File: src/rtl/sdb_pkg.sv
// sdb_pkg: shared state encoding and widths for the sensor debouncer (optional SDB_GLITCH_CNT_EN glitch counters)
package sdb_pkg;
  typedef enum logic [1:0] {
    ZERO  = 2'b00,
    WAIT1 = 2'b01,
    ONE   = 2'b10,
    WAIT0 = 2'b11
  } db_state_e;
  localparam int DEFAULT_CNT_W = 20;
  localparam int GLITCH_W = 8;
  // Debounced level is 1 in ONE and WAIT0, i.e. the state's upper bit
  function automatic logic level_of(input db_state_e s);
    return s[1];
  endfunction
endpackage

File: src/rtl/db_channel.sv
// db_channel: one channel's 2-FF synchroniser, stable-time debounce FSM and optional glitch counter (SDB_GLITCH_CNT_EN)
module db_channel
  import sdb_pkg::*;
#(
  parameter int CNT_W = DEFAULT_CNT_W
) (
  input  logic clk,
  input  logic reset,
  input  logic raw_in,
  output logic db_level,
  output logic rise_tick,
  output logic fall_tick
`ifdef SDB_GLITCH_CNT_EN
  ,
  output logic [GLITCH_W-1:0] glitch_cnt
`endif
);
  logic sync1_q, sync1_d, sync_out_q, sync_out_d;
  db_state_e state_q, state_d;
  logic [CNT_W-1:0] cnt_q, cnt_d;
  logic rise_q, rise_d, fall_q, fall_d;
  // Synchroniser feed: two flops in series before the FSM sees the input
  always_comb begin
    sync1_d = raw_in;
    sync_out_d = sync1_q;
  end
  // Debounce FSM: a WAIT state completes only after the counter drains with the input steady
  always_comb begin
    state_d = state_q;
    cnt_d = cnt_q;
    rise_d = 1'b0;
    fall_d = 1'b0;
    case (state_q)
      ZERO: if (sync_out_q) begin
        state_d = WAIT1;
        cnt_d = '1;
      end
      WAIT1: if (!sync_out_q) state_d = ZERO;
        else if (cnt_q != '0) cnt_d = cnt_q - 1'b1;
        else begin
          state_d = ONE;
          rise_d = 1'b1;
        end
      ONE: if (!sync_out_q) begin
        state_d = WAIT0;
        cnt_d = '1;
      end
      WAIT0: if (sync_out_q) state_d = ONE;
        else if (cnt_q != '0) cnt_d = cnt_q - 1'b1;
        else begin
          state_d = ZERO;
          fall_d = 1'b1;
        end
      default: state_d = ZERO;
    endcase
  end
  // State, counter, synchroniser and tick registers; reset clears everything at once
  always_ff @(posedge clk or posedge reset) begin
    if (reset) begin
      sync1_q <= 1'b0;
      sync_out_q <= 1'b0;
      state_q <= ZERO;
      cnt_q <= '0;
      rise_q <= 1'b0;
      fall_q <= 1'b0;
    end else begin
      sync1_q <= sync1_d;
      sync_out_q <= sync_out_d;
      state_q <= state_d;
      cnt_q <= cnt_d;
      rise_q <= rise_d;
      fall_q <= fall_d;
    end
  end
  assign db_level = level_of(state_q);
  assign rise_tick = rise_q;
  assign fall_tick = fall_q;
`ifdef SDB_GLITCH_CNT_EN
  logic abort;
  logic [GLITCH_W-1:0] glitch_q, glitch_d;
  // A wait aborted back to the previous stable state counts as one glitch, saturating at all-ones
  always_comb begin
    abort = (state_q == WAIT1 && !sync_out_q) || (state_q == WAIT0 && sync_out_q);
    glitch_d = (abort && glitch_q != '1) ? glitch_q + 1'b1 : glitch_q;
  end
  // Glitch counter register
  always_ff @(posedge clk or posedge reset) begin
    if (reset) glitch_q <= '0;
    else glitch_q <= glitch_d;
  end
  assign glitch_cnt = glitch_q;
`endif
endmodule

File: src/rtl/sensor_debouncer.sv
// sensor_debouncer: N_CH independent debounced sensor channels (optional SDB_GLITCH_CNT_EN adds glitch_cnt)
module sensor_debouncer
  import sdb_pkg::*;
#(
  parameter int N_CH = 2,
  parameter int CNT_W = DEFAULT_CNT_W
) (
  input  logic            clk,
  input  logic            reset,
  input  logic [N_CH-1:0] raw_in,
  output logic [N_CH-1:0] db_level,
  output logic [N_CH-1:0] rise_tick,
  output logic [N_CH-1:0] fall_tick
`ifdef SDB_GLITCH_CNT_EN
  ,
  output logic [GLITCH_W*N_CH-1:0] glitch_cnt
`endif
);
  for (genvar i = 0; i < N_CH; i++) begin : g_ch
    db_channel #(.CNT_W(CNT_W)) u_ch (
      .clk       (clk),
      .reset     (reset),
      .raw_in    (raw_in[i]),
      .db_level  (db_level[i]),
      .rise_tick (rise_tick[i]),
      .fall_tick (fall_tick[i])
`ifdef SDB_GLITCH_CNT_EN
      ,
      .glitch_cnt(glitch_cnt[GLITCH_W*i +: GLITCH_W])
`endif
    );
  end
endmodule

File: config.mk
export PLATFORM = asap7
export DESIGN_NAME = sensor_debouncer
export DESIGN_NICKNAME = d
export VERILOG_FILES = /design/src/rtl/sdb_pkg.sv /design/src/rtl/db_channel.sv /design/src/rtl/sensor_debouncer.sv
export SDC_FILE = /design/constraint.sdc
export NUM_CORES = 1
export LEC_CHECK = 0
export ABC_AREA = 1
export BUFFER_PORTS_ARGS = -buffer_cell BUFx2_ASAP7_75t_R
export CAP_MARGIN = 20
export CORE_MARGIN = 1
export CORE_UTILIZATION = 60
export CORNER = BC
export CTS_CLUSTER_SIZE = 16
export DETAILED_ROUTE_END_ITERATION = 16
export HOLD_SLACK_MARGIN = 8.0
export PLACE_DENSITY = 0.79
export SLEW_MARGIN = 20
export SYNTH_ARGS = -nofsm -noshare
export SYNTH_HDL_FRONTEND = slang
export SYNTH_SLANG_ARGS = --single-unit
File: constraint.sdc
# times in ps, capacitances in fF
create_clock -name clk -period 320 [get_ports clk]
set_input_delay 48 -clock clk [delete_from_list [all_inputs] [get_ports clk]]
set_output_delay 48 -clock clk [all_outputs]
set_load 5 [all_outputs]
==> flow_metrics.env, run 1 <==
export IMPL_status="completed"
export IMPL_pre_cts_ws_ps=79.7
export IMPL_fillers=460
export IMPL_avgSynthCellArea_um2=0.138
export IMPL_clock_path_buffers=2
export IMPL_cts_made_buffers=5
export IMPL_root_buffer="BUFx2"
export IMPL_layout_common_cells="58 x NAND2x1, 52 x OAI21x1, 52 x DFFASRHQNx1, 52 x TIEHIx1, 49 x INVx1"
export IMPL_max_slew_margin_rel_pct=54.4
export IMPL_drtIter0Drc=39
export IMPL_stdcell_area_um2=54.6
export IMPL_fmax_mhz=4060
export IMPL_finalWorstSetupSlack_ps=73.5
export IMPL_finalCritPeriodShare_pct=77.0
export IMPL_io_buffers=9
export IMPL_wl_um=665
export IMPL_power_leakage_nw=26.4
export IMPL_htreeDepth=2
export IMPL_rsz0062_at_grt="no"
export IMPL_cts_tree="done"
export IMPL_dr_total_vias=2901
export IMPL_dpl_cell_area_um2=53.6
export IMPL_die_h_um=11.1
export IMPL_drt_first_pass_iters=4
export IMPL_die_x_um=11.1
export IMPL_final_core_util_pct=67.9
export IMPL_drc=0
export IMPL_dp_cells=476
export IMPL_grt_start_max_net_pins=24
export IMPL_slowest_delay_ps=65
export IMPL_viasPerCell=5.97
export IMPL_crit_fanout=21
export IMPL_grt_use_total_pct=7.13
export IMPL_cts_setup_buffers=0
export IMPL_cp_end_kind="flip-flop"
export IMPL_synth_distinct_cells=25
export IMPL_start_util_pct=61.6
export IMPL_crit_chain="NAND2x2, NOR2x2, NAND2x2, NOR2x2, AOI21x1, BUFx6f, OAI21x1, OAI21x1"
export IMPL_place_gp_congestion=0.547
export IMPL_whs_ps=12.3
export IMPL_required_ps=347
export IMPL_fin_setup_tns_ps=0
export IMPL_post_drt_wl_per_cell_um=1.37
export IMPL_period_minus_slack_ps=246
export IMPL_cts_resized=0
export IMPL_drv_cap=0
export IMPL_ant_nets=0
export IMPL_ys_seq_elements=52
export IMPL_area_growth_pct=10.3
export IMPL_setup_viol=0
export IMPL_rows=33
export IMPL_synth_area_um2=49.5
export IMPL_fin_nets=423
export IMPL_antenna_cells=0
export IMPL_postCtsHoldBufs=2
export IMPL_cts_sinks=52
export IMPL_ir_worst_vdd_mv=2.65
export IMPL_synth_warnings=1
export IMPL_insertion_delay_ps=43
export IMPL_overflow=0
export IMPL_first_global_vias=2829
export IMPL_fin_skew_ps=6.05
export IMPL_critPathArrivalTime_ps=274
export IMPL_slowest_stage="DFFASRHQNx1"
export IMPL_layout_commonest_cell="NAND2x1"
export IMPL_finalNonFillerCells=486
export IMPL_maxSlewViolCount=0
export IMPL_cellPowerDensity_nw_per_um2=8950
export IMPL_finalHoldViolations=0
export IMPL_core_area_um2=80.4
export IMPL_hpwl_um=507
export IMPL_p_total_mw=0.489
export IMPL_drive_gt1_share_pct=18.3
export IMPL_grt_first_pass_wirelength_um=1180
export IMPL_critPathLaunchType="flip-flop"
export IMPL_tightest_slew_ps=146
export IMPL_crit_type="flip-flop to flip-flop"
export IMPL_cts_clk_slew_worst_paths_ps=36
export IMPL_syn_inst=358
export IMPL_die_area_um2=123
export IMPL_yosysSeqAreaShare_pct=39.8
export IMPL_hp_class="input pin to flip-flop"
export IMPL_io_pins=10
path summary, 6_finish.rpt:
kind / startpoint / endpoint / slack (ps) / cells after the start
max in group asynchronous: reset / g_ch[0].u_ch.state_q[0] / 214 / 3
min in group asynchronous: reset / g_ch[0].u_ch.cnt_q[17] / 35 / 2
hold reg to reg: g_ch[0].u_ch.sync1_q / g_ch[0].u_ch.sync_out_q / 32 / 1
setup reg to reg: g_ch[0].u_ch.cnt_q[0] / g_ch[0].u_ch.cnt_q[5] / 74 / 8
setup / recovery: g_ch[0].u_ch.cnt_q[0] / g_ch[0].u_ch.cnt_q[5] / 74 / 8
hold / removal: raw_in[1] / g_ch[1].u_ch.sync1_q / 12 / 2
logic make-up (layout without fill, tap and decap cells):
family / after synthesis / after routing / share of synthesized area [%]
and+or+nand+nor: 133 / 133 / 26.5
AOI/OAI and AO/OA: 85 / 85 / 19.4
buffers and inverters: 66 / 77 / 7.33
DFF: 52 / 52 / 39.8
xor gates and xnor gates: 21 / 21 / 6.80
other: 1 / 52 / 0.0884
power breakdown:
group | leakage (nW) | switching [mW] | internal, mW
Sequential | 6.25 | 0.0257 | 0.217
Clock | 0.571 | 0.0770 | 0.0515
Combinational | 19.6 | 0.0707 | 0.0470
Total | 26.4 | 0.173 | 0.315
Yosys cell counts:
master | count | area, um^2
BUFx3 | 5 | 0.437
INVx1 | 49 | 2.14
BUFx12f | 1 | 0.262
NAND2x1 | 58 | 5.07
BUFx2 | 10 | 0.729
AO21x1 | 8 | 0.700
AND4x2 | 1 | 0.117
NOR2x2 | 4 | 0.583
NAND2x2 | 8 | 1.17
XOR2x2 | 17 | 2.73
OR3x1 | 3 | 0.262
INVx2 | 1 | 0.0583
NOR3x1 | 2 | 0.321
NOR2x1 | 28 | 2.45
OAI21x1 | 52 | 6.07
XNOR2x2 | 4 | 0.642
TIEHIx1 | 1 | 0.0437
NAND3x1 | 8 | 1.28
OA21x2 | 4 | 0.408
AND4x1 | 2 | 0.204
OR2x2 | 3 | 0.262
AND3x1 | 8 | 0.700
AOI21x1 | 21 | 2.45
DFFASRHQNx1 | 52 | 19.7
AND2x2 | 8 | 0.700
area by class of cell:
| class | instances | area [um^2] | share of cell area [%] |
|---|---|---|---|
| tap | 66 | 1.92 | 3.53 |
| timing repair buffer | 19 | 1.56 | 2.86 |
| clock buffer | 7 | 0.714 | 1.31 |
| multi-input combinational | 239 | 26.1 | 47.8 |
| tie | 52 | 2.27 | 4.17 |
| clock inverter | 1 | 0.0729 | 0.134 |
| sequential | 52 | 19.7 | 36.1 |
| inverter | 50 | 2.20 | 4.03 |
registers in the layout, summed over array words and instances, names as in the netlist:
register and flops:
g_ch.u_ch.rise_tick 2, g_ch.u_ch.sync_out_q 2, g_ch.u_ch.fall_tick 2, g_ch.u_ch.state_q 4, g_ch.u_ch.cnt_q 40, g_ch.u_ch.sync1_q 2
routing by layer:
layer,vias up,GRT usage [%],wire [um]
M7,-,0,0
M6,0,0,0
M5,0,1.43,10
M4,14,1.35,29
M3,77,16.7,382
M2,1622,14.8,243
M1,1188,-,-
critical path, delay by kind of cell (launching register included):
kind / cells / cell delay, ps
simple gates: 4 / 81
flops: 1 / 65
compound gates: 3 / 48
buf+inv: 1 / 27
Power figures use the tool's default switching activity.
==> run 2: changes to the inputs <==
ABC_AREA = 0   (was 1)
CORE_UTILIZATION = 56   (was 60)
PLACE_DENSITY = 0.78   (was 0.79)
clock period = 220 ps   (was 320 ps; I/O delays follow)
==> run 2 against run 1 <==
Synthesized cell count is 14% lower. Wire length is 4.2% higher. First-iteration DRC count is 120% higher. Worst setup slack worse by 60 ps. Critical path type unchanged. Critical endpoint is now g_ch[1].u_ch.cnt_q[16]. Largest cell class is now flip-flops and latches.
==> flow_metrics.env, run 2 <==
export IMPL_synthArstFlopShare_pct=100
export IMPL_synth_common_cells="55 x INVx1, 52 x DFFASRHQNx1, 26 x AOI21x1"
export IMPL_drv_cap=0
export IMPL_layout_commonest_cell="INVx1"
export IMPL_max_slew_margin_rel_pct=68.5
export IMPL_synth_distinct_cells=32
export IMPL_status="completed"
export IMPL_rows=32
export IMPL_slowest_stage="DFFASRHQNx1"
export IMPL_drt_first_pass_iters=3
export IMPL_yosysSeqAreaShare_pct=45.3
export IMPL_synth_warnings=1
export IMPL_layout_common_cells="55 x INVx1, 52 x DFFASRHQNx1, 52 x TIEHIx1"
export IMPL_grt_first_pass_wirelength_um=1200
export IMPL_drtIter0Drc=85
export IMPL_clock_path_buffers=2
export IMPL_cts_sinks=52
export IMPL_avgSynthCellArea_um2=0.142
export IMPL_cts_resized=0
export IMPL_critPathBufInv=1
export IMPL_grt_use_total_pct=7.85
export IMPL_cp_end_kind="flip-flop"
export IMPL_insertion_delay_ps=44
export IMPL_crit_chain="AND5x2, AND4x1, AOI211x1, BUFx3, AND5x1, AOI211x1"
export IMPL_cts_setup_buffers=0
export IMPL_synth_ff_type="DFFASRHQNx1"
export IMPL_wl_um=693
export IMPL_tightest_slew_ps=101
export IMPL_core_area_um2=75.6
export IMPL_cellPowerDensity_nw_per_um2=12000
export IMPL_start_util_pct=57.6
export IMPL_io_buffers=9
export IMPL_finalHoldViolations=0
export IMPL_finalCritPeriodShare_pct=93.8
export IMPL_fin_nets=399
export IMPL_rsz0062_at_grt="no"
export IMPL_required_ps=250
export IMPL_synth_area_um2=43.5
export IMPL_cts_tree="done"
export IMPL_finalNonFillerCells=460
export IMPL_synth_top_area_share_pct=45.3
export IMPL_fin_skew_ps=5.27
export IMPL_top_register="g_ch.u_ch.cnt_q"
export IMPL_drive_gt1_share_pct=25.3
export IMPL_io_pins=10
export IMPL_setup_viol=0
export IMPL_hp_class="input pin to flip-flop"
export IMPL_cpMostUsedCell="AOI211x1"
export IMPL_critPathArrivalTime_ps=236
export IMPL_antenna_cells=0
export IMPL_wl_m3_um=344
export IMPL_hpwl_um=510
export IMPL_whs_ps=10.5
export IMPL_p_total_mw=0.606
export IMPL_viasPerCell=6.62
export IMPL_htreeDepth=2
export IMPL_post_synth_top_count_cell="INVx1"
export IMPL_ant_nets=0
export IMPL_post_drt_wl_per_cell_um=1.51
export IMPL_ir_worst_vdd_mv=4.09
export IMPL_crit_type="flip-flop to flip-flop"
export IMPL_dpl_cell_area_um2=49.4
export IMPL_power_leakage_nw=27.1
export IMPL_slowest_delay_ps=55
export IMPL_cts_made_buffers=5
export IMPL_m2Wirelength_um=279
export IMPL_place_gp_congestion=0.538
export IMPL_grt_start_max_net_pins=38
export IMPL_drc=0
export IMPL_period_minus_slack_ps=206
export IMPL_area_growth_pct=16.2
export IMPL_maxSlewViolCount=0
export IMPL_crit_fanout=5
export IMPL_first_global_vias=2726
export IMPL_overflow=0
export IMPL_dr_total_vias=3046
export IMPL_die_x_um=10.8
export IMPL_synth_area_top_cells="DFFASRHQNx1 45%, AOI21x1 7.0%, INVx1 5.5%"
export IMPL_critPathTopFamily="simple AND/OR/NAND/NOR gates"
export IMPL_yosys_area_top_type="DFFASRHQNx1"
export IMPL_top_regs="g_ch.u_ch.cnt_q (40), g_ch.u_ch.state_q (4)"
export IMPL_die_h_um=10.8
export IMPL_syn_inst=307
export IMPL_stdcell_area_um2=50.6
export IMPL_root_buffer="BUFx2"
export IMPL_postCtsHoldBufs=5
export IMPL_dp_cells=446
export IMPL_ys_seq_elements=52
export IMPL_largest_register_ffs=40
export IMPL_die_area_um2=117
export IMPL_fmax_mhz=4850
export IMPL_cts_clk_slew_worst_paths_ps=35
export IMPL_critPathLaunchType="flip-flop"
export IMPL_wl_m4_um=63
## run 2: cell count changes after synthesis, moves of 6 or more
| cell | previous run | this run |
|---|---|---|
| AND4x1 | 2 | 15 |
| INVx1 | 49 | 55 |
| AO21x1 | 8 | 15 |
| NOR2x1 | 28 | 3 |
| AND3x2 | 0 | 8 |
| AND4x2 | 1 | 11 |
| XOR2x2 | 17 | 1 |
| AND5x1 | 0 | 8 |
| OAI21x1 | 52 | 17 |
| NAND3x1 | 8 | 1 |
| NAND2x1 | 58 | 14 |
| AND3x1 | 8 | 22 |
| NAND2x2 | 8 | 0 |
## run 2: through the flow
| step | setup slack [ps] | utilization [%] | TNS, ps |
|---|---|---|---|
| floorplan | -8.86 | - | -79.8 |
| finish | 13.7 | 66.9 | 0 |
| global placement | 21.2 | 65.4 | 0 |
| detailed placement | 18.0 | 65.4 | 0 |
| global route | 8.16 | 66.9 | 0 |
| CTS | 13.7 | 66.8 | 0 |
## run 2: kinds of logic after synthesis
group                     count (synthesis)  synth area share [%]
and+or+nand+nor                          98                  23.0
AOI/OAI and AO/OA                        78                  20.3
buffers and inverters                    75                  10.2
DFF                                      52                  45.3
xor gates and xnor gates                  3                  1.11
other                                     1                 0.100
## run 2: area by class of cell
| class | instances | area, um^2 |
|---|---|---|
| clock buffer | 6 | 0.539 |
| clock inverter | 2 | 0.175 |
| fill | 401 | 25.0 |
| inverter | 57 | 2.52 |
| multi-input combinational | 179 | 19.3 |
| sequential | 52 | 19.7 |
| tap | 64 | 1.87 |
| tie | 52 | 2.27 |
| timing repair buffer | 48 | 4.16 |
## run 2: layer usage
| layer | vias up | global-route usage, % | part of all wire [%] |
|---|---|---|---|
| M5 | 0 | 1.22 | 0.87 |
| M6 | 0 | 0 | 0 |
| M2 | 1705 | 19.4 | 40 |
| M1 | 1185 | - | - |
| M7 | - | 0 | 0 |
| M3 | 151 | 15.6 | 50 |
| M4 | 5 | 2.03 | 9.1 |
## run 2: path summary, 6_finish.rpt
| check | startpoint | to | slack [ps] | depth (start not counted) |
|---|---|---|---|---|
| max | g_ch[1].u_ch.cnt_q[3] | g_ch[1].u_ch.cnt_q[16] | 14 | 6 |
| min | raw_in[0] | g_ch[0].u_ch.sync1_q | 11 | 3 |
| max reg2reg | g_ch[1].u_ch.cnt_q[3] | g_ch[1].u_ch.cnt_q[16] | 14 | 6 |
| min reg2reg | g_ch[0].u_ch.sync1_q | g_ch[0].u_ch.sync_out_q | 30 | 1 |
| max in group asynchronous | reset | g_ch[1].u_ch.cnt_q[5] | 134 | 4 |
| min in group asynchronous | reset | g_ch[1].u_ch.cnt_q[16] | 19 | 3 |
## run 2: where the power goes
part	internal (mW)	switching (mW)	leakage (nW)	total (mW)
sequential	0.310	0.0155	6.49	0.325
combinational	0.0418	0.0627	20.2	0.104
clock	0.0584	0.118	0.500	0.176
## run 2: worst reg2reg max path, delay by kind of cell (launching register included)
kind            cells  stage delay (ps)
flops               1               55
simple gates        3               85
compound gates      2               32
buf+inv             1               22
==> run 3: changes to the inputs <==
--- a/config.mk
+++ b/config.mk
@@ -16,4 +16,5 @@
 export HOLD_SLACK_MARGIN = 8.0
 export PLACE_DENSITY = 0.78
+export REMOVE_ABC_BUFFERS = 1
 export SLEW_MARGIN = 20
 export SYNTH_ARGS = -nofsm -noshare
==> constraint.sdc (replaced) <==
# times in ps, capacitances in fF
create_clock -name clk -period 220 [get_ports clk]
set_input_delay 33 -clock clk [delete_from_list [all_inputs] [get_ports clk]]
set_output_delay 33 -clock clk [all_outputs]
set_load 1 [all_outputs]
==> run 3 against run 2 <==
Non-clock buffer count grew 4. Via count shrank 0.46%. First-iteration DRC count shrank 22%. Count of clock-buffer cells in the layout shrank 1. Largest cell class unchanged.
==> flow_metrics.env, run 3 (synthesis gave the netlist of run 2 again) <==
export IMPL_status="completed"
export IMPL_viasPerCell=6.53
export IMPL_fin_nets=403
export IMPL_max_slew_margin_rel_pct=63.0
export IMPL_layout_common_cells="55 x INVx1, 52 x DFFASRHQNx1, 52 x TIEHIx1"
export IMPL_drive_gt1_share_pct=26.0
export IMPL_drtIter0Drc=66
export IMPL_p_int_mw=0.401
export IMPL_cts_tree="done"
export IMPL_ir_worst_vdd_mv=4.21
export IMPL_start_util_pct=57.6
export IMPL_tightest_slew_ps=119
export IMPL_wl_m4_um=46
export IMPL_drc=0
export IMPL_power_leakage_nw=27.4
export IMPL_cp_end_kind="flip-flop"
export IMPL_maxSlewViolCount=0
export IMPL_htreeDepth=2
export IMPL_rsz0062_at_grt="no"
export IMPL_crit_fanout=6
export IMPL_top_register="g_ch.u_ch.cnt_q"
export IMPL_critPathArrivalTime_ps=243
export IMPL_insertion_delay_ps=45
export IMPL_wl_m3_um=387
export IMPL_grt_start_max_net_pins=53
export IMPL_setup_viol=0
export IMPL_required_ps=250
export IMPL_layout_commonest_cell="INVx1"
export IMPL_ant_nets=0
export IMPL_hpwl_um=512
export IMPL_antenna_cells=0
export IMPL_die_x_um=10.8
export IMPL_first_global_vias=2916
export IMPL_crit_type="flip-flop to flip-flop"
export IMPL_rows=32
export IMPL_critPathLaunchType="flip-flop"
export IMPL_hp_class="input pin to async pin"
export IMPL_wl_um=704
export IMPL_dr_total_vias=3032
export IMPL_drv_cap=0
export IMPL_finalCritPeriodShare_pct=96.7
export IMPL_die_area_um2=117
export IMPL_clock_power_share_pct=29.0
export IMPL_cts_resized=0
export IMPL_critPathBufInv=1
export IMPL_period_minus_slack_ps=213
export IMPL_post_drt_wl_per_cell_um=1.52
export IMPL_grt_use_total_pct=8.02
export IMPL_sw_frac_of_total_pct=34.3
export IMPL_whs_ps=14.9
export IMPL_cellPowerDensity_nw_per_um2=12000
export IMPL_cts_sinks=52
export IMPL_fmax_mhz=4700
export IMPL_crit_chain="AND4x1, AND4x1, AOI211x1, BUFx3, AND4x1, AOI21x1"
export IMPL_critPathTopFamily="simple AND/OR/NAND/NOR gates"
export IMPL_top_regs="g_ch.u_ch.cnt_q (40), g_ch.u_ch.state_q (4)"
export IMPL_core_area_um2=75.6
export IMPL_final_core_util_pct=67.6
export IMPL_io_pins=10
export IMPL_area_growth_pct=17.3
export IMPL_combPwrFrac_pct=18.1
export IMPL_cts_clk_slew_worst_paths_ps=40
export IMPL_fin_skew_ps=5.46
export IMPL_slowest_stage="DFFASRHQNx1"
export IMPL_cts_setup_buffers=0
export IMPL_root_buffer="BUFx2"
export IMPL_finalHoldViolations=0
export IMPL_p_total_mw=0.610
export IMPL_p_sw_mw=0.210
export IMPL_drt_first_pass_iters=4
export IMPL_place_gp_congestion=0.517
export IMPL_overflow=0
export IMPL_clock_path_buffers=2
export IMPL_seqPwrFrac_pct=52.8
export IMPL_cpMostUsedCell="AND4x1"
export IMPL_largest_register_ffs=40
export IMPL_m2Wirelength_um=254
export IMPL_grt_first_pass_wirelength_um=1240
export IMPL_slowest_delay_ps=56
export IMPL_die_h_um=10.8
export IMPL_io_buffers=9
export IMPL_fin_setup_tns_ps=0
export IMPL_cts_made_buffers=5
-- run 3: changes by cell type in the layout (fill, tap and decap cells not counted) --
| cell | before | now |
|---|---|---|
| BUFx3 | 30 | 35 |
| BUFx6f | 3 | 2 |
| BUFx8 | 1 | 0 |
| CKINVDCx6p67 | 0 | 1 |
| INVx4 | 2 | 1 |
| INVx5 | 0 | 1 |
-- run 3: metrics by stage --
step | setup slack [ps] | area (um^2) | cells
after floorplan | -46.8 | 43.8 | 340
after global placement | 16.2 | 49.7 | 450
after detailed placement | 14.7 | 49.7 | 450
after CTS | 9.42 | 51.1 | 464
after global routing | 2.31 | 51.1 | 464
final | 7.36 | 51.1 | 464
-- run 3: worst min-delay path, cell delays in order --
cell and delay, ps:
BUFx2 11, INVx1 5, BUFx3 45
-- run 3: worst paths after layout --
| check | from | end | slack (ps) | depth (start not counted) |
|---|---|---|---|---|
| max | g_ch[1].u_ch.cnt_q[11] | g_ch[1].u_ch.cnt_q[6] | 7 | 6 |
| min | reset | g_ch[1].u_ch.cnt_q[15] | 15 | 3 |
| max reg2reg | g_ch[1].u_ch.cnt_q[11] | g_ch[1].u_ch.cnt_q[6] | 7 | 6 |
| min reg2reg | g_ch[0].u_ch.sync1_q | g_ch[0].u_ch.sync_out_q | 32 | 1 |
| max in group asynchronous | reset | g_ch[0].u_ch.cnt_q[0] | 170 | 3 |
| min in group clk | raw_in[1] | g_ch[1].u_ch.sync1_q | 19 | 4 |
-- run 3: repair_timing --
| action | CTS | global route |
|---|---|---|
| hold endpoints to repair | 2 | 0 |
| endpoints found under the setup margin | 0 | 0 |
| hold buffers | 6 | 0 |
-- run 3: layout make-up --
class / instances / area [um^2]
Inverter: 57 / 2.52
Timing Repair Buffer: 52 / 4.45
Multi-Input combinational cell: 179 / 19.3
Clock buffer: 5 / 0.365
Sequential cell: 52 / 19.7
Tie cell: 52 / 2.27
Clock inverter: 3 / 0.539
Fill cell: 383 / 24.5
Tap cell: 64 / 1.87
-- run 3: power by group through the flow --
stage | logic (mW) | clock network, mW | registers (mW)
after floorplan | 0.0693 | 0 | 0.343
after global placement | 0.106 | 0 | 0.331
after detailed placement | 0.108 | 0 | 0.332
after CTS | 0.110 | 0.180 | 0.323
after global routing | 0.117 | 0.188 | 0.324
final | 0.111 | 0.177 | 0.323
-- run 3: metal layers --
| layer | part of all wire [%] | track usage, % | vias to the layer above |
|---|---|---|---|
| M1 | - | - | 1193 |
| M2 | 36 | 17.3 | 1694 |
| M3 | 55 | 18.1 | 130 |
| M4 | 6.5 | 1.28 | 15 |
| M5 | 2.1 | 2.04 | 0 |
| M6 | 0 | 0 | 0 |
| M7 | 0 | 0 | - |
